## src/rtl/check_1111_pkg.sv

```systemverilog
// Shared types for the 1111 serial pattern detector.
// State encoding and the detected run length.
package check_1111_pkg;

    typedef enum logic [2:0] {
        S0,
        S1,
        S2,
        S3,
        S4
    } state_t;

    // The FSM below is hard-wired to this length.
    localparam int RUN_LEN = 4;

endpackage

```

## src/rtl/check_1111.sv

```systemverilog
// Moore detector: z is high while the last four sampled bits are 1.
// Overlapping runs keep z high; any 0 returns to S0.
module check_1111
    import check_1111_pkg::*;
(
    input  logic clk,
    input  logic rst,
    input  logic x,
    output logic z
);

    state_t state;
    state_t state_nxt;

    always_ff @(posedge clk) begin
        if (rst) begin
            state <= S0;
        end else begin
            state <= state_nxt;
        end
    end

    // Illegal encodings fall through to S0 via the default.
    always_comb begin
        state_nxt = S0;
        unique case (state)
            S0: state_nxt = x ? S1 : S0;
            S1: state_nxt = x ? S2 : S0;
            S2: state_nxt = x ? S3 : S0;
            S3: state_nxt = x ? S4 : S0;
            S4: state_nxt = x ? S4 : S0;
            default: state_nxt = S0;
        endcase
    end

    assign z = (state == S4);

endmodule

```

## config.mk

```make
export PLATFORM = asap7
export DESIGN_NAME = check_1111
export DESIGN_NICKNAME = d
export VERILOG_FILES = /design/src/rtl/check_1111_pkg.sv /design/src/rtl/check_1111.sv
export SDC_FILE = /design/constraint.sdc
export NUM_CORES = 1
export LEC_CHECK = 0
export ABC_AREA = 1
export BUFFER_PORTS_ARGS = -buffer_cell BUFx2_ASAP7_75t_R
export CORE_AREA = 3 3 7.1 7.3
export CORNER = TC
export CTS_CLUSTER_DIAMETER = 30
export DETAILED_ROUTE_END_ITERATION = 7
export DIE_AREA = 0 0 10.1 10.3
export PLACE_DENSITY = 0.31
export SLEW_MARGIN = 20
export SYNTH_ARGS = -nofsm -noshare
export SYNTH_HDL_FRONTEND = slang
export SYNTH_SLANG_ARGS = --single-unit
```

## constraint.sdc

```tcl
# times in ps, capacitances in fF
create_clock -name clk -period 189 [get_ports clk]
set_input_delay 28.35 -clock clk [delete_from_list [all_inputs] [get_ports clk]]
set_output_delay 28.35 -clock clk [all_outputs]
set_load 5 [all_outputs]
```

## Word level (Yosys, flattened, before mapping)

Index checks and enable logic that the tools add are counted.

- Flip-flop bits (word level): 3
- Bits of input ports: 3
- Output and inout bits: 1
- Word-level logic and storage cells: 12

- Equal/unequal tests: 4
- Mux-type cells: 5
- Reductions and logical operators: 2

Operators with widths:

| kind | number |
|---|---|
| case mux 3 bit (4 select lines) | 1 |
| == test 3 x 2 -> 1 bit, second input constant | 2 |
| two-way mux 2 bit | 2 |
| == test 3 x 1 -> 1 bit, second input constant | 1 |
| == test 3 bit, second input constant | 1 |
| zero test 3 bit | 1 |
| two-way mux 3 bit | 1 |
| OR reduction 2 bit | 1 |
| two-way mux 1 bit | 1 |

## Depth between registers and ports, before layout

Gate-level depths: netlist of the first run.

- Word-level depth: 3
- Depth in mapped cells: 3
- Depth with buffers taken out: 3

## Least setup slack after synthesis of the first run

Ideal clock, no wire load.

- Path type: register to output
- From: register state[2]
- To: output port z
- Data arrival time: 122.5 ps
- Data required time: 160.6 ps
- Path slack: 38.2 ps
- Stages on the path, launching flop included: 3
- Path buffers: 0
- Path through: DFFHQNx1 INVx1 AND3x1

- Word-level cells in the longest chain between the ends: 1

RTL lines:

| item | line | text |
|---|---|---|
| start, declared | check_1111.sv:12 | `state_t state;` |
| start signal, assigned | check_1111.sv:19 | `state <= state_nxt;` |
| == test 3 bit | check_1111.sv:36 | `assign z = (state == S4);` |
| end, declared | check_1111.sv:9 | `output logic z` |

No other way between the ends.

## Final worst setup path of the first run

Same ends and word-level chain as after synthesis.

==> results of run 1 <==
timing repair:
action | 4_1_cts | 5_1_grt
setup buffers | 3 | 1
resized for setup | 0 | 0
endpoints found under the setup margin | 1 | 1
cloned | 0 | 0
synth_stat cells:
cell type / n
DFFHQNx1: 3
OAI21x1: 2
XOR2x1: 1
NAND2x1: 1
AND3x1: 1
INVx1: 2
AND2x2: 1
NOR2x1: 3
AND4x1: 1
AND2x4: 1
power by group:
part           switching [uW]  leakage (uW)  internal, uW
clock network            9.57      0.000273          21.1
logic                    3.04       0.00210          3.49
registers               0.347      0.000667          19.7
worst register-to-register path: stages, from the launching register on:
cell and delay [ps]:
DFFHQNx1 53, BUFx3 26, AND2x4 20, OAI21x1 13, NOR2x1 13
cells by family after synthesis:
kind of cell / share of synthesized area [%]
buffers and inverters: 4.08
DFF: 40.8
xor gates and xnor gates: 8.16
AOI/OAI and AO/OA: 10.9
and+or+nand+nor: 36.1
area by class of cell:
class                   count  share of cell area (%)
multi-input cells          11                    30.5
flip-flops and latches      3                    22.6
inverters                   2                    2.26
repair buffers              7                    14.7
clock buffers               4                    7.52
well taps                  30                    22.6
worst max-delay path by stage:
stage	startpoint	endpoint	slack [ps]	cells after the start
after floorplan	state[2]$_SDFF_PP0_	z	38	2
after global placement	state[2]$_SDFF_PP0_	z	25	3
after detailed placement	state[2]$_SDFF_PP0_	z	24	3
after CTS	state[2]$_SDFF_PP0_	z	0.7	3
after global routing	state[2]$_SDFF_PP0_	z	-0.6	3
final	state[2]$_SDFF_PP0_	z	4	3
cell usage in the layout, fill, tap and decap left out, drive strengths merged:
cell	n
NOR2	3
AND2	2
NAND2	1
BUF	11
OAI21	2
INV	2
DFFHQN	3
XOR2	1
AND4	1
AND3	1
layer usage:
| layer | part of all wire (%) | wire [um] | vias up | GRT usage (%) |
|---|---|---|---|---|
| M1 | - | - | 70 | - |
| M2 | 43 | 20 | 92 | 1.14 |
| M3 | 35 | 16 | 8 | 0.681 |
| M4 | 17 | 8 | 2 | 1.02 |
| M5 | 0 | 0 | 0 | 0.456 |
| M6 | 0 | 0 | 0 | 0 |
| M7 | 0 | 0 | - | 0 |
stage by stage:
stage	cell area (um2)	setup WS, ps	power [uW]	hold slack, ps	util, %
after global routing	3.88	-0.624	58.8	19.2	23.6
after floorplan	2.14	38.2	24.8	31.3	-
after global placement	3.24	24.7	26.1	55.4	19.7
after detailed placement	3.24	23.8	26.1	54.9	19.7
final	3.88	4.42	57.2	18.1	23.6
after CTS	3.79	0.727	57.7	17.9	23.1
==> flow_summary_export.csv, run 1 <==
group,metric,value,unit
run_status,status,"complete, no violations",
sta,slew_headroom,90.9,%
global_route,track_usage,0.632,%
cts,root_buffer,"BUFx2",
sta,setup-tns-final,0,ps
worst_setup_path,critical-path-top-delay-family,"flip-flops",
cells_and_area,nets,31,
worst_setup_path,r2r-end,"state[1]$_SDFF_PP0_",
cts,holdBufCountCts,0,
detailed_routing,via_count,172,
worst_setup_path,timing.rr.start,"state[0]$_SDFF_PP0_",
cts,htreeDepth,1,
sta,layout_min_cycle_time,185,ps
place,portBuffers,3,
worst_setup_path,cp_cell_sequence,"INVx1 > AND3x1 > BUFx2",
detailed_routing,drc,0,
yosys,syn_inst,16,
cts,clkLatencyLatePin,34,ps
detailed_routing,wl_per_cell,0.807,um
global_route,grt_pass1_wl,70,um
cells_and_area,multiInputGateArea,1.18,um2
worst_setup_path,worstPathArrival,156,ps
power_and_ir_drop,p_per_area,14800,nW/um2
cts,cts_tree,"done",
worst_setup_path,end_kind,"output port",
worst_hold_path,hold_depth,3,
detailed_routing,routed_wl,46,um
yosys,yosysTopAreaCellShare,40.8,%
sta,slew_violations,0,
place,gp_congestion,0.431,
worst_setup_path,slowest_stage,"DFFHQNx1",
place,dp.cells,49,
cells_and_area,largest-register,"state",
place,hpwl,33.9,um
flow_run,cap_violations,0,
global_route,grt_max_degree,5,
cells_and_area,top_regs,"state (3)",
worst_setup_path,startpoint_type,"register",
cells_and_area,register_area,0.875,um2
worst_hold_path,worstHoldEndpoint,"state[2]$_SDFF_PP0_",
yosys,ys_warn_count,1,
power_and_ir_drop,ir_drop,0.00167,V
cts,clk_pin_slew,10,ps
worst_setup_path,worstPathMaxFanout,2,
sta,clock-skew-final,1.23,ps
yosys,syn_area,2.14,um2
detailed_routing,ant_nets,0,
worst_hold_path,min_path_type,"in2reg",
sta,finalSetupViolCount,0,
floorplan,die-width,10.1,um
floorplan,rows,15,
floorplan,fp.dieH,10.3,um
worst_setup_path,r2r_slack,50,ps
cells_and_area,n_antenna_cell,0,
cts,clkSinkCount,3,
yosys,syn_avg_cell_area,0.134,um2
worst_setup_path,cp.required,161,ps
yosys,ys_types,10,
floorplan,io_pins,4,
cells_and_area,area_growth_syn_to_layout,81.0,%
worst_setup_path,worstSetupPathType,"reg2out",
worst_setup_path,max_stage_delay,53,ps
floorplan,die-area,104,um2
sta,report.final.hold_viol_count,0,
cts,cts_buffers,3,
yosys,synth_top_cell_by_area,"DFFHQNx1",
detailed_routing,drt-initial-drc-count,0,
yosys,syn-num-nets,19,
worst_setup_path,ff2ff_path_depth,4,
cells_and_area,drive_gt1_share,48.1,%
cells_and_area,fin_cells,57,
cells_and_area,n_fill_cell,84,
worst_hold_path,hold_path.startpoint,"x",
yosys,synth_area_leaders,"DFFHQNx1 (41%), NOR2x1 (12%), OAI21x1 (11%), XOR2x1 (8.2%), AND2x4 (6.8%)",
global_route,grt-ovfl-total,0,
sta,post-route-period-util,97.7,%
floorplan,start_util,13.1,%
floorplan,core-area,16.4,um2
yosys,yosys_register_bits,3,
sta,timing.fmax,5420,MHz
yosys,seq_area_frac_synth,40.8,%
worst_setup_path,cp_num_buf_inv,2,
global_route,grt_pass1_vias,163,
power_and_ir_drop,leakage,0.00304,uW
detailed_routing,viasPerCell,3.02,
cts,clk_path_buf_depth,2,
cells_and_area,largest_reg_flops,3,
sta,worstMarginPinSlew,29.1,ps
detailed_routing,first_pass_iters,1,
(Power assumes the default switching activity.)
==> run 2: changes to the inputs <==
==> constraint.sdc (replaced) <==
# times in ps, capacitances in fF
create_clock -name clk -period 189 [get_ports clk]
set_input_delay 9.45 -clock clk [delete_from_list [all_inputs] [get_ports clk]]
set_output_delay 9.45 -clock clk [all_outputs]
set_load 5 [all_outputs]
==> run 2 against run 1 <==
Effect of this change:
- non-clock buffer count fell by 3
- flip-flop and latch count did not move
- worst hold slack got worse by 16 ps
- via count fell by 12%
- die area did not move
- critical endpoint unchanged
==> flow_summary_export.csv, run 2 (synthesis results as in run 1) <==
group,metric,value,unit
cts,clk_path_buf_depth,2,
cts,root_buffer,"BUFx2",
detailed_routing,drc,0,
power_and_ir_drop,leakage,0.00237,uW
floorplan,io_pins,4,
place,portBuffers,3,
detailed_routing,routed_wl,43,um
floorplan,core-area,16.4,um2
detailed_routing,first_pass_iters,1,
worst_setup_path,ff2ff_path_depth,3,
worst_setup_path,startpoint_type,"register",
sta,setup_ws,8.29,ps
floorplan,rows,15,
run_status,status,"complete, no violations",
worst_hold_path,hold_depth,3,
worst_setup_path,worstPathMaxFanout,4,
detailed_routing,viasPerCell,2.81,
sta,grt_setup_unrepaired,"false",
detailed_routing,via_count,152,
global_route,track_usage,0.626,%
power_and_ir_drop,p_per_area,15600,nW/um2
cells_and_area,area_growth_syn_to_layout,68.0,%
worst_setup_path,timing.rr.start,"state[0]$_SDFF_PP0_",
worst_setup_path,cp_cell_sequence,"INVx1 > AND3x1 > BUFx2",
worst_hold_path,worstHoldEndpoint,"state[0]$_SDFF_PP0_",
cts,cts_buffers,3,
power_and_ir_drop,ir_drop,0.00156,V
sta,holdWs,1.67,ps
sta,worstMarginPinSlew,57.3,ps
global_route,grt-ovfl-total,0,
worst_setup_path,critical-path-top-delay-family,"flip-flops",
sta,slew_violations,0,
worst_setup_path,max_stage_delay,61,ps
worst_setup_path,cp.required,180,ps
cells_and_area,nets,28,
sta,post-route-period-util,95.6,%
floorplan,die-area,104,um2
detailed_routing,wl_per_cell,0.796,um
worst_setup_path,worstSetupPathType,"reg2out",
sta,finalSetupViolCount,0,
cts,cts_tree,"done",
cells_and_area,final_area,3.60,um2
sta,timing.fmax,5530,MHz
cts,clkSinkCount,3,
place,dp_slack,44.1,ps
worst_setup_path,r2r-end,"state[1]$_SDFF_PP0_",
cells_and_area,top_regs,"state (3)",
detailed_routing,drt-initial-drc-count,0,
worst_setup_path,end_kind,"output port",
place,place_area,3.24,um2
sta,report.final.hold_viol_count,0,
cells_and_area,largest_reg_flops,3,
floorplan,die-width,10.1,um
cells_and_area,fin_cells,54,
cts,clk_pin_slew,9,ps
cts,htreeDepth,1,
flow_run,cap_violations,0,
place,gp_congestion,0.430,
cells_and_area,n_antenna_cell,0,
place,hpwl,35.2,um
sta,setup-tns-final,0,ps
place,dp.cells,49,
sta,clock-skew-final,1.07,ps
global_route,grt_pass1_wl,70,um
sta,layout_min_cycle_time,181,ps
detailed_routing,ant_nets,0,
worst_setup_path,cp_num_buf_inv,2,
cells_and_area,final_cell_mix,"BUFx2 (8), NOR2x1 (3), DFFHQNx1 (3)",
worst_setup_path,slowest_stage,"DFFHQNx1",
floorplan,fp.dieH,10.3,um
global_route,grt_max_degree,6,
worst_hold_path,min_path_type,"in2reg",
cells_and_area,largest-register,"state",
cells_and_area,drive_gt1_share,41.7,%
worst_hold_path,hold_path.startpoint,"rst",
worst_setup_path,worstPathArrival,171,ps
cts,ctsResizeCount,0,
sta,slew_headroom,82.1,%
floorplan,start_util,13.1,%
worst_setup_path,r2r_slack,46,ps
cells_and_area,final_common_cell,"BUFx2",
cts,clkLatencyLatePin,34,ps
global_route,grt_pass1_vias,159,
run 2: changes by cell type in the layout (fill, tap and decap cells not counted), sizes merged:
cell  before  now
BUF       11    8
run 2: power by group:
| group | internal [uW] | total (uW) | switching, uW | leakage [uW] |
|---|---|---|---|---|
| combinational | 2.99 | 5.12 | 2.13 | 0.00143 |
| clock | 21.1 | 30.4 | 9.30 | 0.000273 |
| sequential | 19.8 | 20.9 | 1.13 | 0.000667 |
run 2: final cells by class:
class,count,area [um2]
fill,89,12.8
multi-input combinational,11,1.18
sequential,3,0.875
tap,30,0.875
clock buffer,4,0.292
timing repair buffer,4,0.292
inverter,2,0.0875
run 2: routing by layer:
metal	wire length, um	GRT usage (%)	share of wire [%]
M2	19	1.11	44
M3	13	0.652	30
M4	8	1.06	19
M5	1	0.456	2.3
M6	0	0	0
M7	0	0	0
run 2: how the worst max path moves through the flow:
stage | startpoint | to | slack (ps) | cells past startpoint
finish | state[2]$_SDFF_PP0_ | z | 8 | 3
global route | state[2]$_SDFF_PP0_ | z | 1 | 3
CTS | state[2]$_SDFF_PP0_ | z | 7 | 3
detailed placement | state[2]$_SDFF_PP0_ | z | 44 | 3
global placement | state[0]$_SDFF_PP0_ | state[1]$_SDFF_PP0_ | 45 | 3
floorplan | state[0]$_SDFF_PP0_ | state[1]$_SDFF_PP0_ | 51 | 3
run 2: worst reg2reg max path, delay by kind of cell (launching register included):
family	cells	stage delay [ps]
flip-flops	1	70
AND/OR/NAND/NOR	2	49
AO/OA/AOI/OAI	1	18
run 2: repair_timing:
item / CTS / global route
setup endpoints to repair: 0 / 0
hold buffers: 1 / 0
endpoints found under the hold margin: 1 / 0
setup buffers: 0 / 0
run 2: metrics by stage:
step / utilization (%) / power, uW
5_1_grt: 22.0 / 59.2
3_3_place_gp: 19.7 / 26.1
4_1_cts: 22.0 / 56.9
3_5_place_dp: 19.7 / 26.1
6_report: 22.0 / 56.4
2_1_floorplan: - / 24.8
==> run 3: changes to the inputs <==
--- a/config.mk
+++ b/config.mk
@@ -5,14 +5,13 @@
 export SDC_FILE = /design/constraint.sdc
 export NUM_CORES = 1
 export LEC_CHECK = 0
-export ABC_AREA = 1
 export BUFFER_PORTS_ARGS = -buffer_cell BUFx2_ASAP7_75t_R
 export CORE_AREA = 3 3 7.1 7.3
 export CORNER = TC
 export CTS_CLUSTER_DIAMETER = 30
 export DETAILED_ROUTE_END_ITERATION = 7
 export DIE_AREA = 0 0 10.1 10.3
-export PLACE_DENSITY = 0.31
+export PLACE_DENSITY = 0.3
 export SLEW_MARGIN = 20
 export SYNTH_ARGS = -nofsm -noshare
 export SYNTH_HDL_FRONTEND = slang
==> run 3 against run 2 <==
Effect of this change:
- worst hold slack gained 3.3 ps
- sequential power is essentially flat
- area after synthesis fell by 18%
- synthesized cell count down 31%
- utilization shrank 2.4 points
- sequential share of layout area rose by 3.0 points
- combinational power fell by 36%
- global-route usage is 0.073 points lower
- non-clock buffer count stayed put
- critical path depth unchanged
- wire length shrank 9.3%
==> flow_summary_export.csv, run 3 <==
group,metric,value,unit
run_status,status,"complete, no violations",
cts,clkSinkCount,3,
floorplan,die-width,10.1,um
worst_setup_path,cp.required,180,ps
floorplan,core-area,16.4,um2
global_route,use_m2,1.27,%
power_and_ir_drop,comb_power_share,6.1,%
cts,clk_path_buf_depth,2,
global_route,grt_max_degree,5,
power_and_ir_drop,power.total,54.3,uW
yosys,yosysTopAreaCellShare,50.0,%
floorplan,fp.dieH,10.3,um
global_route,grt_pass1_wl,55,um
cells_and_area,nets,23,
sta,layout_min_cycle_time,177,ps
sta,setup-tns-final,0,ps
yosys,yosys_register_bits,3,
floorplan,rows,15,
cells_and_area,drive_gt1_share,73.7,%
power_and_ir_drop,p_sw,11.3,uW
yosys,synth_area_leaders,"DFFHQNx1 (50%), AND4x2 (13%), NOR3x1 (9.2%), XOR2x2 (9.2%), OA211x2 (6.7%)",
cts,clk_pin_slew,9,ps
detailed_routing,drc,0,
global_route,grt-busiest-layer,"M2",
sta,clock-skew-final,1.15,ps
global_route,grt_pass1_vias,141,
yosys,synth-main-ff-cell,"DFFHQNx1",
sta,grt_setup_unrepaired,"false",
power_and_ir_drop,p_per_area,16900,nW/um2
power_and_ir_drop,switching_share,20.8,%
detailed_routing,first_pass_iters,2,
cts,cts_buffers,3,
cts,clkLatencyLatePin,34,ps
cells_and_area,largest_reg_flops,3,
yosys,syn_avg_cell_area,0.159,um2
cts,root_buffer,"BUFx2",
yosys,seq_area_frac_synth,50.0,%
yosys,ys_warn_count,1,
worst_hold_path,min_path_type,"in2reg",
global_route,grt-ovfl-total,0,
worst_setup_path,worstPathMaxFanout,3,
sta,finalSetupViolCount,0,
detailed_routing,via_count,129,
yosys,ys_types,8,
worst_setup_path,critical-path-top-delay-family,"flip-flops",
floorplan,die-area,104,um2
global_route,use_m3,0.369,%
place,gp_congestion,0.430,
cts,htreeDepth,1,
detailed_routing,drt-initial-drc-count,3,
cells_and_area,n_antenna_cell,0,
worst_setup_path,worstSetupPathType,"reg2out",
place,portBuffers,3,
sta,report.final.hold_viol_count,0,
cells_and_area,largest-register,"state",
cells_and_area,final_common_cell,"BUFx2",
detailed_routing,wl_per_cell,0.796,um
yosys,synth_top_cell_by_area,"DFFHQNx1",
sta,slew_headroom,85.9,%
floorplan,start_util,10.7,%
sta,timing.fmax,5660,MHz
detailed_routing,viasPerCell,2.63,
cells_and_area,final_cell_mix,"BUFx2 (8), DFFHQNx1 (3), AND4x2 (2)",
worst_setup_path,startpoint_type,"register",
yosys,syn_area,1.75,um2
flow_run,cap_violations,0,
cells_and_area,area_growth_syn_to_layout,83.3,%
global_route,use_m4,0.707,%
sta,holdWs,4.98,ps
worst_setup_path,slowest_stage,"DFFHQNx1",
cts,cts_tree,"done",
worst_setup_path,cp_num_buf_inv,2,
floorplan,io_pins,4,
sta,slew_violations,0,
worst_setup_path,worstPathArrival,167,ps
power_and_ir_drop,pwr-share-clk,56.0,%
worst_setup_path,end_kind,"output port",
sta,worstMarginPinSlew,45.0,ps
detailed_routing,ant_nets,0,
yosys,synth_common_cells,"DFFHQNx1 (3), AND4x2 (2)",
power_and_ir_drop,leakage,0.00212,uW
power_and_ir_drop,intPower,43.0,uW
sta,post-route-period-util,93.4,%
worst_setup_path,cp_cell_sequence,"INVx2 > AND3x2 > BUFx2",
yosys,syn_inst,11,
global_route,track_usage,0.553,%
worst_setup_path,max_stage_delay,59,ps
yosys,synth.most_common_cell,"DFFHQNx1",
power_and_ir_drop,p_seq_share,37.9,%
power_and_ir_drop,ir_drop,0.00135,V
cells_and_area,top_regs,"state (3)",
yosys,async_flop_share,0,%
yosys,syn-num-nets,14,
detailed_routing,routed_wl,39,um
cts,ctsResizeCount,0,
cts,post-cts-setup-buffers,0,
## run 3: power groups by stage
stage	clock network, uW	registers, uW	logic, uW
finish	30.4	20.6	3.30
global placement	0	20.9	2.88
global route	32.2	20.6	3.43
CTS	31.3	20.6	3.26
detailed placement	0	20.9	2.91
floorplan	0	20.9	1.92
## run 3: logic make-up after synthesis
family                    Yosys count  share of synthesized area (%)
AOI/OAI and AO/OA                   1                           6.67
buffers and inverters               2                           5.83
and+or+nand+nor                     4                           28.3
xor gates and xnor gates            1                           9.17
DFF                                 3                           50.0
## run 3: through the flow
stage | instance area, um2 | worst slack, ps | util, % | instances
after global placement | 2.84 | 33.2 | 17.3 | 44
after global routing | 3.21 | 8.40 | 19.6 | 49
after detailed placement | 2.84 | 32.5 | 17.3 | 44
after CTS | 3.21 | 11.9 | 19.6 | 49
after floorplan | 1.75 | 28.1 | - | 11
final | 3.21 | 12.4 | 19.6 | 49
## run 3: final timing paths
kind / start / to / slack, ps / cells after the start
worst max-delay path: state[2]$_SDFF_PP0_ / z / 12 / 3
worst min register to register: state[2]$_SDFF_PP0_ / state[0]$_SDFF_PP0_ / 65 / 1
worst min-delay path: rst / state[1]$_SDFF_PP0_ / 5 / 3
worst max register to register: state[0]$_SDFF_PP0_ / state[1]$_SDFF_PP0_ / 36 / 2
## run 3: layout make-up
type / count / area (um2)
multi-input combinational: 6 / 0.773
timing repair buffer: 4 / 0.292
tap: 30 / 0.875
clock buffer: 4 / 0.292
fill: 84 / 13.2
inverter: 2 / 0.102
sequential: 3 / 0.875
## run 3: routing by layer
layer	wire length, um	up-vias	share of wire (%)
M5	1	0	2.6
M1	-	54	-
M6	0	0	0
M2	22	65	56
M7	0	-	0
M3	10	8	26
M4	5	2	13
## run 3: worst reg2reg max path: stages (launching register included)
cell and delay, ps:
DFFHQNx1 64, XOR2x2 41, AND4x2 34
## run 3: timing repair
| action | CTS | global route |
|---|---|---|
| setup endpoints to repair | 0 | 0 |
| hold buffers | 1 | 0 |
| hold endpoints to repair | 2 | 0 |
